### config.mk
export PLATFORM = asap7
export DESIGN_NAME = axis_s2mm_arbiter
export DESIGN_NICKNAME = d
export VERILOG_FILES = /design/src/rtl/axis_s2mm_arbiter.sv
export SDC_FILE = /design/constraint.sdc
export NUM_CORES = 1
export LEC_CHECK = 0
export ABC_AREA = 1
export BUFFER_PORTS_ARGS = -buffer_cell BUFx2_ASAP7_75t_R
export CAP_MARGIN = 20
export CORE_AREA = 0.5 0.5 49.2 49.4
export CORNER = BC
export CTS_BUF_LIST = BUFx8_ASAP7_75t_R BUFx16f_ASAP7_75t_R
export CTS_CLUSTER_DIAMETER = 20
export DETAILED_ROUTE_END_ITERATION = 7
export DIE_AREA = 0 0 49.7 49.9
export PLACE_DENSITY = 0.3
export SYNTH_ARGS = -nofsm -noshare
export SYNTH_HDL_FRONTEND = slang
export SYNTH_SLANG_ARGS = --single-unit
### constraint.sdc
# times in ps, capacitances in fF
create_clock -name clock -period 433 [get_ports clock]
set_clock_uncertainty 5 [all_clocks]
set_input_delay 43.3 -clock clock [delete_from_list [all_inputs] [get_ports clock]]
set_output_delay 43.3 -clock clock [all_outputs]
set_load 5 [all_outputs]
### src/rtl/axis_s2mm_arbiter.sv
// Packet round-robin merge of four weighted-channel AXI-Stream inputs onto one S2MM stream.
// Ports: clock/reset, enable, s00/s01/s20/s21 AXIS slaves, m_axis_s2mm master (+tdest), busy, len_err.
module axis_s2mm_arbiter #(
  parameter int DATA_WIDTH = 256,
  parameter int KEEP_WIDTH = DATA_WIDTH/8,
  parameter int MAX_BEATS  = 1024
) (
  input  logic                  clock,
  input  logic                  reset,
  input  logic                  enable,
  input  logic [DATA_WIDTH-1:0] s00_axis_tdata,
  input  logic [KEEP_WIDTH-1:0] s00_axis_tkeep,
  input  logic                  s00_axis_tvalid,
  input  logic                  s00_axis_tlast,
  output logic                  s00_axis_tready,
  input  logic [DATA_WIDTH-1:0] s01_axis_tdata,
  input  logic [KEEP_WIDTH-1:0] s01_axis_tkeep,
  input  logic                  s01_axis_tvalid,
  input  logic                  s01_axis_tlast,
  output logic                  s01_axis_tready,
  input  logic [DATA_WIDTH-1:0] s20_axis_tdata,
  input  logic [KEEP_WIDTH-1:0] s20_axis_tkeep,
  input  logic                  s20_axis_tvalid,
  input  logic                  s20_axis_tlast,
  output logic                  s20_axis_tready,
  input  logic [DATA_WIDTH-1:0] s21_axis_tdata,
  input  logic [KEEP_WIDTH-1:0] s21_axis_tkeep,
  input  logic                  s21_axis_tvalid,
  input  logic                  s21_axis_tlast,
  output logic                  s21_axis_tready,
  output logic [DATA_WIDTH-1:0] m_axis_s2mm_tdata,
  output logic [KEEP_WIDTH-1:0] m_axis_s2mm_tkeep,
  output logic                  m_axis_s2mm_tvalid,
  output logic                  m_axis_s2mm_tlast,
  output logic [1:0]            m_axis_s2mm_tdest,
  input  logic                  m_axis_s2mm_tready,
  output logic                  busy,
  output logic [3:0]            len_err
);

  localparam logic [0:0]  IDLE     = 1'b0;
  localparam logic [0:0]  PASS     = 1'b1;
  localparam logic [15:0] CNT_LAST = 16'(MAX_BEATS - 1);

  logic [0:0]            state;
  logic [1:0]            ptr;
  logic [1:0]            grant;
  logic [15:0]           cnt;

  logic [DATA_WIDTH-1:0] in_data [4];
  logic [KEEP_WIDTH-1:0] in_keep [4];
  logic [3:0]            in_valid;
  logic [3:0]            in_last;
  logic [3:0]            in_ready;

  logic [1:0]            nxt_grant;
  logic [1:0]            idx;
  logic                  found;
  logic                  out_free;
  logic                  pass_rdy;
  logic                  accept;
  logic                  cnt_hit;
  logic                  sel_last;
  logic                  end_beat;

  assign in_data[0] = s00_axis_tdata;
  assign in_data[1] = s01_axis_tdata;
  assign in_data[2] = s20_axis_tdata;
  assign in_data[3] = s21_axis_tdata;
  assign in_keep[0] = s00_axis_tkeep;
  assign in_keep[1] = s01_axis_tkeep;
  assign in_keep[2] = s20_axis_tkeep;
  assign in_keep[3] = s21_axis_tkeep;

  assign in_valid = {s21_axis_tvalid, s20_axis_tvalid,
                     s01_axis_tvalid, s00_axis_tvalid};
  assign in_last  = {s21_axis_tlast, s20_axis_tlast,
                     s01_axis_tlast, s00_axis_tlast};

  // First requester at or after ptr, wrapping 3 -> 0.
  always_comb begin
    nxt_grant = ptr;
    found     = 1'b0;
    idx       = ptr;
    for (int k = 0; k < 4; k++) begin
      idx = ptr + 2'(k);
      if (!found && in_valid[idx]) begin
        nxt_grant = idx;
        found     = 1'b1;
      end
    end
  end

  // The output register can take a beat if empty or draining this cycle.
  assign out_free = ~m_axis_s2mm_tvalid | m_axis_s2mm_tready;
  assign pass_rdy = (state == PASS) & out_free;
  assign in_ready = pass_rdy ? (4'b0001 << grant) : 4'b0000;
  assign accept   = pass_rdy & in_valid[grant];
  assign sel_last = in_last[grant];
  assign cnt_hit  = (cnt == CNT_LAST);
  assign end_beat = accept & (sel_last | cnt_hit);

  assign s00_axis_tready = in_ready[0];
  assign s01_axis_tready = in_ready[1];
  assign s20_axis_tready = in_ready[2];
  assign s21_axis_tready = in_ready[3];

  assign busy = (state == PASS);

  always_ff @(posedge clock) begin
    if (reset) begin
      state   <= IDLE;
      ptr     <= 2'd0;
      grant   <= 2'd0;
      cnt     <= 16'd0;
      len_err <= 4'd0;
    end else begin
      unique case (state)
        IDLE: begin
          if (enable && found) begin
            grant <= nxt_grant;
            cnt   <= 16'd0;
            state <= PASS;
          end
        end
        PASS: begin
          if (accept)
            cnt <= cnt + 16'd1;
          if (end_beat) begin
            ptr   <= grant + 2'd1;
            state <= IDLE;
            // Truncated packet: rest of it gets arbitrated afresh.
            if (!sel_last)
              len_err[grant] <= 1'b1;
          end
        end
        default: state <= IDLE;
      endcase
    end
  end

  always_ff @(posedge clock) begin
    if (reset) begin
      m_axis_s2mm_tvalid <= 1'b0;
      m_axis_s2mm_tlast  <= 1'b0;
      m_axis_s2mm_tdata  <= '0;
      m_axis_s2mm_tkeep  <= '0;
      m_axis_s2mm_tdest  <= 2'd0;
    end else if (accept) begin
      m_axis_s2mm_tvalid <= 1'b1;
      m_axis_s2mm_tlast  <= sel_last | cnt_hit;
      m_axis_s2mm_tdata  <= in_data[grant];
      m_axis_s2mm_tkeep  <= in_keep[grant];
      m_axis_s2mm_tdest  <= grant;
    end else if (m_axis_s2mm_tready) begin
      m_axis_s2mm_tvalid <= 1'b0;
    end
  end

endmodule

### asap7_excerpts/config.mk
# Excerpt of asap7/config.mk
# The design's config.mk overrides what is set with ?=.
export DONT_USE_CELLS          = *x1p*_ASAP7* *xp*_ASAP7*
export DONT_USE_CELLS          += SDF* ICG*
export PLACE_DENSITY ?= 0.60
export MIN_ROUTING_LAYER       ?= M2
export MIN_CLK_ROUTING_LAYER   ?= M4
export MAX_ROUTING_LAYER       ?= M7
### asap7_excerpts/tech.lef
# Excerpt of asap7/lef/asap7_tech_1x_201209.lef
LAYER M2
  TYPE ROUTING ;
  DIRECTION HORIZONTAL ;
  WIDTH 0.018 ;
  PITCH 0.045 0.036 ;
END M2
LAYER M3
  TYPE ROUTING ;
  DIRECTION VERTICAL ;
  PITCH 0.036 ;
  WIDTH 0.018 ;
END M3
LAYER M4
  TYPE ROUTING ;
  DIRECTION HORIZONTAL ;
  PITCH 0.048 ;
  WIDTH 0.024 ;
END M4
LAYER M5
  TYPE ROUTING ;
  DIRECTION VERTICAL ;
  PITCH 0.048 ;
  WIDTH 0.024 ;
END M5
LAYER M6
  TYPE ROUTING ;
  DIRECTION HORIZONTAL ;
  PITCH 0.064 ;
  WIDTH 0.032 ;
END M6
LAYER M7
  TYPE ROUTING ;
  DIRECTION VERTICAL ;
  PITCH 0.064 ;
  WIDTH 0.032 ;
  TYPE ROUTING ;
  DIRECTION VERTICAL ;
END M7
# Excerpt of asap7/lef/asap7sc7p5t_28_R_1x_220121a.lef
SITE asap7sc7p5t
  CLASS CORE ;
  SIZE 0.054 BY 0.270 ;
END asap7sc7p5t
### asap7_excerpts/setRC.tcl
# Excerpt of asap7/setRC.tcl
# Resistance in kohm and capacitance in fF, per um of wire. Final timing uses extracted values instead.
set_layer_rc -layer M2 -resistance 4.62311E-02 -capacitance 1.84542E-01
set_layer_rc -layer M3 -resistance 3.63251E-02 -capacitance 1.53955E-01
set_layer_rc -layer M4 -resistance 2.03083E-02 -capacitance 1.89434E-01
set_layer_rc -layer M5 -resistance 1.93005E-02 -capacitance 1.71593E-01
set_layer_rc -layer M6 -resistance 1.18619E-02 -capacitance 1.76146E-01
set_layer_rc -layer M7 -resistance 1.25311E-02 -capacitance 1.47030E-01
set_wire_rc -signal -resistance 3.23151E-02 -capacitance 1.73323E-01
set_wire_rc -clock -resistance 5.13971E-02 -capacitance 1.44549E-01
### asap7_excerpts/cells.lib
/* An excerpt, not the whole library; the values are those that the flow read. Cells: for some kinds
   of gate, the type with the most total area after synthesis (run 1). It also covers part of the
   worst setup path after synthesis (run 1). Delay tables are given for some arcs of that path, cut
   to the rows and columns near its slews and loads. Further tables are examples, with their first
   few index points only. Units and nominal conditions, the same in each file, are given once.
   Everything else is left out. */
/* asap7/lib/NLDM/asap7sc7p5t_AO_RVT_FF_nldm_211120.lib.gz */
library (asap7sc7p5t_AO_RVT_FF_nldm_211120) {
  delay_model : table_lookup;
  capacitive_load_unit (1,ff);
  leakage_power_unit : "1pW";
  time_unit : "1ps";
  voltage_unit : "1V";
  nom_temperature : 0;
  nom_voltage : 0.77;
  operating_conditions (PVT_0P77V_0C) {
    process : 1;
    temperature : 0;
    voltage : 0.77;
  }
  lu_table_template (delay_template_7x7_x1) {
    variable_1 : input_net_transition;
    variable_2 : total_output_net_capacitance;
  }
  cell (AO221x1_ASAP7_75t_R) {
    area : 0.1458;
    leakage_power () {
      value : 77.6341;
    }
    pin (Y) {
      direction : output;
      function : "(A1 * A2) + (B1 * B2) + (C)";
    }
    pin (A1) {
      direction : input;
      capacitance : 0.524398;
      rise_capacitance : 0.51688;
      fall_capacitance : 0.524398;
    }
    pin (A2) {
      direction : input;
      capacitance : 0.490212;
      rise_capacitance : 0.487368;
      fall_capacitance : 0.490212;
    }
    pin (B1) {
      direction : input;
      capacitance : 0.570435;
      rise_capacitance : 0.570421;
      fall_capacitance : 0.570435;
    }
    pin (B2) {
      direction : input;
      capacitance : 0.537586;
      rise_capacitance : 0.537586;
      fall_capacitance : 0.532511;
    }
    pin (C) {
      direction : input;
      capacitance : 0.534412;
      rise_capacitance : 0.526688;
      fall_capacitance : 0.534412;
    }
  }
  cell (AOI21x1_ASAP7_75t_R) {
    area : 0.11664;
    pin (Y) {
      direction : output;
      function : "(!A1 * !B) + (!A2 * !B)";
      timing () {
        related_pin : "A2";
        timing_sense : negative_unate;
        timing_type : combinational;
        cell_rise (delay_template_7x7_x1) {
          index_1 ("5, 10");
          index_2 ("0.36, 0.72");
          values ( \
            "6.61904, 7.57595", \
            "7.76555, 8.77546" \
          );
        }
      }
    }
    pin (A1) {
      direction : input;
      capacitance : 1.23979;
      rise_capacitance : 1.22328;
      fall_capacitance : 1.23979;
    }
    pin (A2) {
      direction : input;
      capacitance : 1.08977;
      rise_capacitance : 1.08884;
      fall_capacitance : 1.08977;
    }
    pin (B) {
      direction : input;
      capacitance : 1.24162;
      rise_capacitance : 1.24162;
      fall_capacitance : 1.23913;
    }
  }
}
/* asap7/lib/NLDM/asap7sc7p5t_OA_RVT_FF_nldm_211120.lib.gz */
library (asap7sc7p5t_OA_RVT_FF_nldm_211120) {
  lu_table_template (delay_template_7x7_x1) {
    variable_1 : input_net_transition;
    variable_2 : total_output_net_capacitance;
  }
  cell (OA211x2_ASAP7_75t_R) {
    area : 0.11664;
    leakage_power () {
      value : 109.87;
    }
    pin (Y) {
      direction : output;
      function : "(A1 * B * C) + (A2 * B * C)";
    }
    pin (A1) {
      direction : input;
      capacitance : 0.541166;
      rise_capacitance : 0.536639;
      fall_capacitance : 0.541166;
    }
    pin (A2) {
      direction : input;
      capacitance : 0.570419;
      rise_capacitance : 0.570067;
      fall_capacitance : 0.570419;
    }
    pin (B) {
      direction : input;
      capacitance : 0.437017;
      rise_capacitance : 0.437017;
      fall_capacitance : 0.430291;
    }
    pin (C) {
      direction : input;
      capacitance : 0.447261;
      rise_capacitance : 0.447261;
      fall_capacitance : 0.439142;
    }
  }
  cell (OAI21x1_ASAP7_75t_R) {
    area : 0.11664;
    pin (Y) {
      direction : output;
      function : "(!A1 * !A2) + (!B)";
      timing () {
        related_pin : "A2";
        timing_sense : negative_unate;
        timing_type : combinational;
        cell_rise (delay_template_7x7_x1) {
          index_1 ("10, 20");
          index_2 ("5.76, 11.52, 23.04");
          values ( \
            "21.754, 36.3768, 65.5727", \
            "24.1873, 38.8103, 68.0325" \
          );
        }
      }
    }
    pin (A1) {
      direction : input;
      capacitance : 1.23921;
      rise_capacitance : 1.23921;
      fall_capacitance : 1.22492;
    }
    pin (A2) {
      direction : input;
      capacitance : 1.07892;
      rise_capacitance : 1.07761;
      fall_capacitance : 1.07892;
    }
    pin (B) {
      direction : input;
      capacitance : 1.37889;
      rise_capacitance : 1.37827;
      fall_capacitance : 1.37889;
    }
  }
}
/* asap7/lib/NLDM/asap7sc7p5t_SIMPLE_RVT_FF_nldm_211120.lib.gz */
library (asap7sc7p5t_SIMPLE_RVT_FF_nldm_250407) {
  lu_table_template (delay_template_7x7) {
    variable_1 : input_net_transition;
    variable_2 : total_output_net_capacitance;
  }
  cell (NAND2x1_ASAP7_75t_R) {
    area : 0.08748;
    cell_leakage_power : 73.0228;
    leakage_power () {
      value : 73.0228;
    }
    pin (Y) {
      direction : output;
      function : "(!A) + (!B)";
      timing () {
        related_pin : "B";
        timing_sense : negative_unate;
        timing_type : combinational;
        cell_fall (delay_template_7x7) {
          index_1 ("5, 10, 20, 40");
          index_2 ("0.72, 1.44, 2.88");
          values ( \
            "5.07962, 6.60964, 9.56679", \
            "6.2146, 8.04685, 11.0664", \
            "7.52647, 9.95867, 13.8238", \
            "9.01385, 12.2779, 17.3905" \
          );
        }
      }
    }
    pin (A) {
      direction : input;
      capacitance : 1.07898;
      rise_capacitance : 1.07898;
      fall_capacitance : 1.04531;
    }
    pin (B) {
      direction : input;
      capacitance : 1.08055;
      rise_capacitance : 1.07894;
      fall_capacitance : 1.08055;
    }
  }
}
/* asap7/lib/NLDM/asap7sc7p5t_SEQ_RVT_FF_nldm_220123.lib */
library (asap7sc7p5t_SEQ_RVT_FF_nldm_220123) {
  lu_table_template (delay_template_7x7) {
    variable_1 : input_net_transition;
    variable_2 : total_output_net_capacitance;
  }
  power_lut_template (passive_power_template_7x1) {
    variable_1 : input_transition_time;
  }
  cell (DFFHQNx1_ASAP7_75t_R) {
    area : 0.2916;
    leakage_power () {
      value : 150.698;
    }
    pin (QN) {
      direction : output;
      function : "IQN";
      timing () {
        related_pin : "CLK";
        timing_sense : non_unate;
        timing_type : rising_edge;
        cell_rise (delay_template_7x7) {
          index_1 ("5, 10, 20");
          index_2 ("2.88, 5.76");
          values ( \
            "42.5329, 51.6495", \
            "44.0722, 53.2093", \
            "46.6707, 55.7888" \
          );
        }
      }
    }
    pin (CLK) {
      direction : input;
      capacitance : 0.52201;
      rise_capacitance : 0.517449;
      fall_capacitance : 0.52201;
      internal_power () {
        when : "(!D * !QN)";
        fall_power (passive_power_template_7x1) {
          index_1 ("5, 10");
          values ( \
            "0.729938, 0.724046" \
          );
        }
      }
    }
    pin (D) {
      direction : input;
      capacitance : 0.62135;
      rise_capacitance : 0.62135;
      fall_capacitance : 0.619256;
    }
    ff (IQN,IQNN) {
      clocked_on : "CLK";
      next_state : "!D";
    }
  }
}
### The excerpt's cells in the synthesized netlist (run 1)

Cells by type
* DFFHQNx1: count 317, area 92.437 um^2
* AO221x1: count 288, area 41.990 um^2
* OA211x2: count 288, area 33.592 um^2
* NAND2x1: count 333, area 29.131 um^2
* AOI21x1: count 32, area 3.732 um^2
* OAI21x1: count 13, area 1.516 um^2
* other types (24): count 947, area 79.986 um^2
* all cells: count 2218, area 282.385 um^2

### Worst setup path after synthesis (run 1), arc by arc

Ideal clock, no wire load.

* path type: register to register
* launch clock arrival: 0.0 ps

Arc by arc
* DFFHQNx1: pins CLK -> QN, edges rise -> rise, input transition 0.0 ps, fanout 3, load capacitance 3.67 fF, cell delay 43.5 ps, output arrival 43.5 ps
* BUFx6f: pins A -> Y, edges rise -> rise, input transition 30.3 ps, fanout 10, load capacitance 10.94 fF, cell delay 21.5 ps, output arrival 65.0 ps
* XOR2x1: pins B -> Y, edges rise -> rise, input transition 14.9 ps, fanout 3, load capacitance 3.84 fF, cell delay 23.8 ps, output arrival 88.8 ps
* OAI21x1: pins B -> Y, edges rise -> fall, input transition 29.5 ps, fanout 1, load capacitance 2.04 fF, cell delay 14.8 ps, output arrival 103.6 ps
* NAND2x2: pins A -> Y, edges fall -> rise, input transition 18.5 ps, fanout 2, load capacitance 2.83 fF, cell delay 14.1 ps, output arrival 117.7 ps
* NAND3x1: pins A -> Y, edges rise -> fall, input transition 16.0 ps, fanout 2, load capacitance 2.18 fF, cell delay 11.1 ps, output arrival 128.8 ps
* OAI21x1: pins A2 -> Y, edges fall -> rise, input transition 16.6 ps, fanout 7, load capacitance 7.40 fF, cell delay 27.5 ps, output arrival 156.3 ps
* NAND2x2: pins B -> Y, edges rise -> fall, input transition 48.5 ps, fanout 2, load capacitance 2.02 fF, cell delay 10.9 ps, output arrival 167.2 ps
* BUFx6f: pins A -> Y, edges fall -> fall, input transition 15.1 ps, fanout 10, load capacitance 9.97 fF, cell delay 18.6 ps, output arrival 185.8 ps
* INVx5: pins A -> Y, edges fall -> rise, input transition 12.0 ps, fanout 9, load capacitance 9.71 fF, cell delay 10.7 ps, output arrival 196.5 ps
* NAND2x1: pins B -> Y, edges rise -> fall, input transition 14.7 ps, fanout 1, load capacitance 1.09 fF, cell delay 7.9 ps, output arrival 204.4 ps
* AOI21x1: pins A2 -> Y, edges fall -> rise, input transition 10.0 ps, fanout 1, load capacitance 0.62 fF, cell delay 8.5 ps, output arrival 212.9 ps

* arrival: 212.9 ps
* required time: 414.1 ps
* setup slack: 201.2 ps

==> impl_metrics.ini, run 1 <==
[clock_network]
worstSkewPairLatency_ps = 69
clkSinkCount = 317
cts_max_path_buffers = 3
cts_root_buf = BUFx16f
htree_levels = 1
clkSlewWorstSetupHoldPaths_ps = 14
cts_tree = done
cts_buffers = 23

[final_layout]
mostFrequentLayoutCell = BUFx2
diodes = 0
fillers = 10900
multi_input_area_sq_um = 158
regArea_sq_um = 92.4
areaGrowthSynthToFinish_pct = 62.9
drive_gt1_share_pct = 61.9
nets = 5508
utilization_pct = 19.5
final_cell_mix = BUFx2 (2272), NAND2x1 (333), INVx1 (327)

[die]
core_sq_um = 2360
num_rows = 180
num_io_pins = 1465
initial_utilization_pct = 11.9
die_area_sq_um = 2480
die_width_um = 49.7
die_height_um = 49.9

[grt]
gr-total-overflow = 0
m2_usage_pct = 18.7
grt_usage_pct = 9.02
grt_pass1_vias = 31600
grt_max_degree = 85
use_m4_pct = 6.93
grt_pass1_wl_um = 25400
grt.busiest_layer = M2
grt_use_m3_pct = 15.1

[sta]
fin_crit_sh_pct = 87.0
fin_tns_setup_ps = 0
slew_headroom_pct = 6.87
setup_violations = 0
rsz0062_at_grt = no
worst_pin_slew_ps = 298
slew_violations = 0
finalHoldViolCount = 0
worst_slack_ps = 56.4
period_minus_slack_ps = 377
fmax_mhz = 2660

[synth]
syn_avg_cell_area_sq_um = 0.127
syn-num-nets = 3382
synthDistinctLibCells = 30
yosysTopAreaCellShare_pct = 32.7
netlist_instances = 2218
netlist_area_sq_um = 282
synth_top_cell_by_area = DFFHQNx1
yosysSeqAreaShare_pct = 32.7
ys_seq_elements = 317
yosysWarningCount = 1
synth_area_leaders = DFFHQNx1 (33%), AO221x1 (15%), AO22x1 (13%)

[critical_path]
path_max_fanout = 72
endpoint = m_axis_s2mm_tkeep[23]
start_kind = register
crit_arrival_ps = 434
required_ps = 491
endpoint_kind = register
path_class = reg2reg
worstReg2RegEnd = m_axis_s2mm_tkeep[23]
startpoint = grant[0]
reg2regPathDepth = 7
reg2reg_from = grant[0]
r2r_slack_ps = 56

[placed_design]
dpl.hpwl_um = 16200
portBuffers = 1464
routabilityCongestion = 0.620
pre_cts_slack_ps = 108

[route]
ant_nets = 0
drtIter0Drc = 1032
wl_m3_um = 7630
wl_um = 19700
wl_m4_um = 3210
drc_errors = 0
wl_m2_um = 7180
routedWlPerCell_um = 4.09
vias = 34200
dr.pass1.iters = 6
via_per_inst = 7.11

[pwr]
power_density_nw_per_um2 = 9360
cellLeakagePower_nw = 265
ir_drop_uv = 3680

[status]
status = finished clean

[worst_hold_path]
hold_path_class = in2reg

[run]
drv_cap = 0
==> cells in the mapped netlist <==
library cell  count
AND2x2           17
AND3x1            5
AND4x1            1
AO21x1           12
AO221x1         288
AO22x1          290
AOI211x1          2
AOI21x1          32
AOI22x1           1
BUFx2           197
BUFx3            33
BUFx6f            2
DFFHQNx1        317
INVx1           326
INVx2             2
INVx5             1
NAND2x1         333
NAND2x2           2
NAND3x1           6
NOR2x1           31
NOR2x2            1
OA211x2         288
OA21x2            7
OAI21x1          13
OR2x2             1
OR3x1             1
OR4x1             2
XNOR2x2           1
XOR2x1            1
XOR2x2            5
==> state kept, by name, indices dropped and copies added (netlist names) <==
register,cells
grant,2
m_axis_s2mm_tdest,2
cnt,16
m_axis_s2mm_tdata,256
len_err,4
m_axis_s2mm_tkeep,32
m_axis_s2mm_tvalid,1
ptr,2
busy,1
m_axis_s2mm_tlast,1
==> layout make-up <==
cell class	instances	area share (%)
clock buffers	27	1.82
clock inverters	14	0.326
inverters	329	3.15
multi-input cells	1340	34.4
flip-flops and latches	317	20.1
well taps	451	2.86
repair buffers	2333	37.4
==> through the flow <==
stage	total power, W	hold slack (ps)	cell area, sq um	cells
CTS	0.00436	-10.4	460	4804
global route	0.00447	0.227	460	4811
global placement	0.00298	31.9	391	3962
floorplan	0.00241	30.4	282	2218
detailed placement	0.00298	31.8	391	3962
finish	0.00431	7.44	460	4811
==> what timing repair did <==
item | CTS | global route
resized for setup | 0 | 0
hold buffers | 801 | 7
setup buffers | 0 | 0
hold endpoints to repair | 296 | 7
==> layer usage <==
metal / vias to the layer above / share of wire (%)
M3: 2816 / 39
M5: 22 / 8.4
M1: 12500 / -
M6: 14 / 0.066
M7: - / 0
M4: 873 / 16
M2: 18000 / 36
==> worst max-delay path, cell delays in order, from the launching register on <==
cell      delay (ps)
DFFHQNx1          59
NOR2x2            42
BUFx3             38
AO22x1            55
AO221x1           25
BUFx2             14
OA211x2           21
BUFx2             15
==> cell families (layout without fill, tap and decap cells) <==
kind of cell / after synthesis / count (layout) / share of synthesized area [%]
flip-flops: 317 / 317 / 32.7
AO/OA/AOI/OAI: 933 / 933 / 42.9
XOR/XNOR: 7 / 7 / 0.403
buffers and inverters: 561 / 2703 / 11.3
AND/OR/NAND/NOR: 400 / 400 / 12.6
==> worst min-delay path by stage <==
stage	startpoint	endpoint	slack (ps)	depth (start not counted)
global route	s01_axis_tdata[230]	m_axis_s2mm_tdata[230]	0.2	3
finish	s20_axis_tkeep[1]	m_axis_s2mm_tkeep[1]	7	3
floorplan	len_err[0]	len_err[0]	30	1
global placement	len_err[2]	len_err[2]	32	1
CTS	s00_axis_tdata[41]	m_axis_s2mm_tdata[41]	-10	3
detailed placement	len_err[0]	len_err[0]	32	1
==> power breakdown <==
part           switching (W)  internal, W
logic               0.000896     0.000959
registers          0.0000913      0.00130
clock network       0.000497     0.000566
Power figures use the tool's default switching activity.
==> run 2: changes to the inputs <==
- CORE_AREA: 0.5 0.5 49.2 49.4 -> 0.5 0.5 49.9 50.1
- DIE_AREA: 0 0 49.7 49.9 -> 0 0 50.4 50.6
==> run 2 against run 1 <==
Against the previous run: largest cell class unchanged; via count barely moved; non-clock buffer count rose by 7; final cell count rose by 0.25%; register-to-register slack barely moved.
==> impl_metrics.ini, run 2 (synthesized netlist as in run 1, its figures left out) <==
[critical_path]
required_ps = 492
endpoint = m_axis_s2mm_tdata[136]
endpoint_kind = register
startpoint = grant[0]
worstReg2RegEnd = m_axis_s2mm_tdata[136]
reg2reg_from = grant[0]
start_kind = register
crit_arrival_ps = 436
r2r_slack_ps = 56
path_class = reg2reg
reg2regPathDepth = 8
path_max_fanout = 78

[final_layout]
drive_gt1_share_pct = 61.9
nets = 5515
multi_input_area_sq_um = 158
diodes = 0
fin_area_sq_um = 461
fillers = 11100
largest_reg_flops = 256
regArea_sq_um = 92.4
mostFrequentLayoutCell = BUFx2
areaGrowthSynthToFinish_pct = 63.3
top_regs = m_axis_s2mm_tdata: 256 flops, m_axis_s2mm_tkeep: 32 flops, cnt: 16 flops
final_cell_mix = BUFx2 (2263), NAND2x1 (333), INVx1 (331)
utilization_pct = 18.9
regMostFlops = m_axis_s2mm_tdata

[clock_network]
cts_root_buf = BUFx16f
worstSkewPairLatency_ps = 68
cts_tree = done
cts_buffers = 23
htree_levels = 1
post_cts_resized = 0
clkSlewWorstSetupHoldPaths_ps = 18
post-cts-setup-buffers = 0
clkSinkCount = 317
hold_buffers = 749
cts_max_path_buffers = 3

[placed_design]
routabilityCongestion = 0.662
dpl_cell_area_sq_um = 393
dpl.hpwl_um = 16400
portBuffers = 1464

[sta]
period_minus_slack_ps = 377
slew_headroom_pct = 14.7
slew_violations = 0
worst_pin_slew_ps = 273
rsz0062_at_grt = no
finalHoldViolCount = 0
fin_tns_setup_ps = 0
fin_crit_sh_pct = 87.2
fmax_mhz = 2650
setup_violations = 0

[pwr]
power.switching_w = 0.00147
seq_power_share_pct = 32.0
clkPwrFrac_pct = 25.0
ir_drop_uv = 3750
comb_power_share_pct = 43.0
intPower_w = 0.00286
cellLeakagePower_nw = 266
power_density_nw_per_um2 = 9390
swShare_pct = 33.9

[grt]
grt_usage_pct = 8.79
grt_pass1_wl_um = 25300
grt_max_degree = 82
gr-total-overflow = 0
grt_pass1_vias = 31300

[route]
routedWlPerCell_um = 4.09
via_per_inst = 7.10
vias = 34200
drc_errors = 0
dr.pass1.iters = 5
wl_um = 19700
drtIter0Drc = 1098
ant_nets = 0

[die]
die_height_um = 50.6
core_sq_um = 2440
initial_utilization_pct = 11.6
die_area_sq_um = 2550
num_io_pins = 1465
die_width_um = 50.4
num_rows = 183

[status]
status = finished clean

[worst_hold_path]
hold_path_class = in2reg

[run]
drv_cap = 0
run 2: cell count changes in the layout (fill, tap and decap cells not counted), sizes merged:
cell,change
BUF,+10
INV,-5
run 2: per-layer routing:
metal | track usage [%] | vias to the layer above | wire, um
M2 | 17.8 | 18000 | 7120
M5 | 4.53 | 2 | 1840
M1 | - | 12500 | -
M4 | 5.82 | 937 | 2780
M6 | 0 | 0 | 0
M7 | 0 | - | 0
M3 | 15.5 | 2850 | 7980
run 2: power by group through the flow:
stage	clock network [W]	registers, W	logic, W
after floorplan	0	0.00141	0.00101
after global placement	0	0.00142	0.00156
after detailed placement	0	0.00142	0.00156
after CTS	0.00112	0.00139	0.00186
after global routing	0.00115	0.00139	0.00196
final	0.00108	0.00138	0.00186
run 2: critical path, cell delays in order (launching register included):
cell,delay [ps]
DFFHQNx1,59
INVx1,31
NOR2x2,31
BUFx3,35
AO22x1,61
AO221x1,26
BUFx2,15
OA211x2,21
BUFx2,14
run 2: worst min path at each step:
stage	from	end	slack (ps)	depth (start not counted)
after floorplan	len_err[0]	len_err[0]	30	1
after global placement	len_err[0]	len_err[0]	31	1
after detailed placement	len_err[2]	len_err[2]	32	1
after CTS	s20_axis_tkeep[20]	m_axis_s2mm_tkeep[20]	0.005	3
after global routing	s00_axis_tdata[69]	m_axis_s2mm_tdata[69]	0.1	4
final	s00_axis_tdata[68]	m_axis_s2mm_tdata[68]	6	4
run 2: layout make-up:
class,count,area share (%)
multi-input cells,1340,34.3
well taps,458,2.90
clock inverters,9,0.228
repair buffers,2340,37.4
inverters,329,3.15
clock buffers,30,1.96
flip-flops and latches,317,20.0
run 2: per-stage QoR:
stage / hold slack [ps] / instances / power, W / worst slack (ps)
CTS: 0.00469 / 4773 / 0.00436 / 42.3
global placement: 31.5 / 3985 / 0.00299 / 102
detailed placement: 31.5 / 3985 / 0.00298 / 98.6
finish: 6.14 / 4823 / 0.00433 / 55.6
global route: 0.142 / 4823 / 0.00449 / 39.3
floorplan: 30.4 / 2218 / 0.00241 / 201
==> run 3: changes to the inputs <==
- CORE_AREA: 0.5 0.5 49.9 50.1 -> 0.5 0.5 50 50.2
- DIE_AREA: 0 0 50.4 50.6 -> 0 0 50.5 50.7
==> run 3 against run 2 <==
Against the previous run: first-iteration DRC count fell by 13%; routed wire length grew 1.7%; combinational power about the same; the run now ends with max-slew violations unresolved; design area increased by 0.27%; core utilization about the same.
==> impl_metrics.ini, run 3 (synthesized netlist as in run 1, its figures left out) <==
[clock_network]
hold_buffers = 807
post_cts_resized = 0
post-cts-setup-buffers = 0
cts_max_path_buffers = 3
worstSkewPairLatency_ps = 70
cts_root_buf = BUFx16f
cts_buffers = 23
clkSinkCount = 317
htree_levels = 1
cts_tree = done
clkSlewWorstSetupHoldPaths_ps = 16

[sta]
period_minus_slack_ps = 371
setup_violations = 0
fmax_mhz = 2700
fin_tns_setup_ps = 0
finalHoldViolCount = 0
slew_violations = 28
fin_crit_sh_pct = 85.7
rsz0062_at_grt = no
slew_headroom_pct = -6.70
worst_pin_slew_ps = 341
holdWs_ps = 5.63

[pwr]
total_power_w = 0.00430
power_density_nw_per_um2 = 9300
cellLeakagePower_nw = 267
ir_drop_uv = 3520

[die]
core_sq_um = 2440
initial_utilization_pct = 11.6
die_area_sq_um = 2560
die_height_um = 50.7
num_rows = 183
num_io_pins = 1465
die_width_um = 50.5

[final_layout]
final_cell_mix = BUFx2 (2294), NAND2x1 (333), INVx1 (328)
largest_reg_flops = 256
drive_gt1_share_pct = 62.2
mostFrequentLayoutCell = BUFx2
top_regs = m_axis_s2mm_tdata: 256 flops, m_axis_s2mm_tkeep: 32 flops, cnt: 16 flops
areaGrowthSynthToFinish_pct = 63.8
diodes = 0
fin_cells = 4845
nets = 5537
regMostFlops = m_axis_s2mm_tdata

[grt]
grt_usage_pct = 8.89
grt_pass1_vias = 31900
gr-total-overflow = 0
grt_max_degree = 96
grt_pass1_wl_um = 25500

[placed_design]
routabilityCongestion = 0.648
portBuffers = 1464
dpl.cell_count = 3976
dpl.hpwl_um = 16500

[critical_path]
crit_arrival_ps = 430
required_ps = 492
slowest_delay_ps = 58
start_kind = register
path_class = reg2reg
slowest_stage = DFFHQNx1
r2r_slack_ps = 62
crit_chain = INVx1, NOR2x2, BUFx6f, BUFx6f, AO22x1, AO221x1, BUFx2, OA211x2, BUFx2
endpoint_kind = register
path_max_fanout = 71

[route]
dr.pass1.iters = 5
wl_um = 20100
drtIter0Drc = 960
ant_nets = 0
vias = 34500
via_per_inst = 7.12
drc_errors = 0
routedWlPerCell_um = 4.14

[run]
drv_cap = 0

[worst_hold_path]
hold_path_class = in2reg

[status]
status = complete, but fails checks
violations = max-slew violations
==> run 3: cell types whose count changed in the layout (fill, tap and decap cells not counted), sizes merged <==
cell / before / now
BUF: 2370 / 2391
INV: 336 / 337
==> run 3: per-stage QoR <==
stage / worst slack [ps] / cell area, sq um / util (%)
after floorplan: 201 / 282 / -
after global placement: 103 / 392 / 16.1
after detailed placement: 107 / 392 / 16.1
after CTS: 78.9 / 461 / 18.9
after global routing: 54.6 / 462 / 18.9
final: 62.1 / 462 / 18.9
==> run 3: final cells by class <==
| class | instances | area [sq um] |
|---|---|---|
| fillers | 11100 | 1980 |
| repair buffers | 2362 | 174 |
| multi-input cells | 1340 | 158 |
| flip-flops and latches | 317 | 92.4 |
| inverters | 329 | 14.5 |
| well taps | 458 | 13.4 |
| clock buffers | 29 | 8.57 |
| clock inverters | 10 | 1.08 |
==> run 3: worst paths after layout <==
check	start	to	cells after the start
setup / recovery	grant[0]	m_axis_s2mm_tdata[137]	9
hold / removal	s00_axis_tdata[244]	m_axis_s2mm_tdata[244]	3
setup reg to reg	grant[0]	m_axis_s2mm_tdata[137]	9
hold reg to reg	len_err[1]	len_err[1]	1
==> run 3: routing by layer <==
metal	part of all wire (%)	wire, um	GRT usage (%)
M2	36	7210	17.9
M3	41	8240	16.0
M4	14	2770	5.63
M5	8.9	1790	4.48
M6	0.23	47	0.207
M7	0.015	3	0
==> run 3: power by group <==
group	total (W)	leakage (nW)	switching (W)	internal, W
Combinational	0.00186	206	0.000903	0.000960
Sequential	0.00139	51.8	0.0000896	0.00130
Clock	0.00105	9.05	0.000481	0.000571
Total	0.00430	267	0.00147	0.00283
==> run 3: critical path, delay by kind of cell, from the launching register on <==
family,cells,cell delay [ps]
AND/OR/NAND/NOR,1,13
AO/OA/AOI/OAI,3,91
flip-flops,1,58
buffers and inverters,5,125
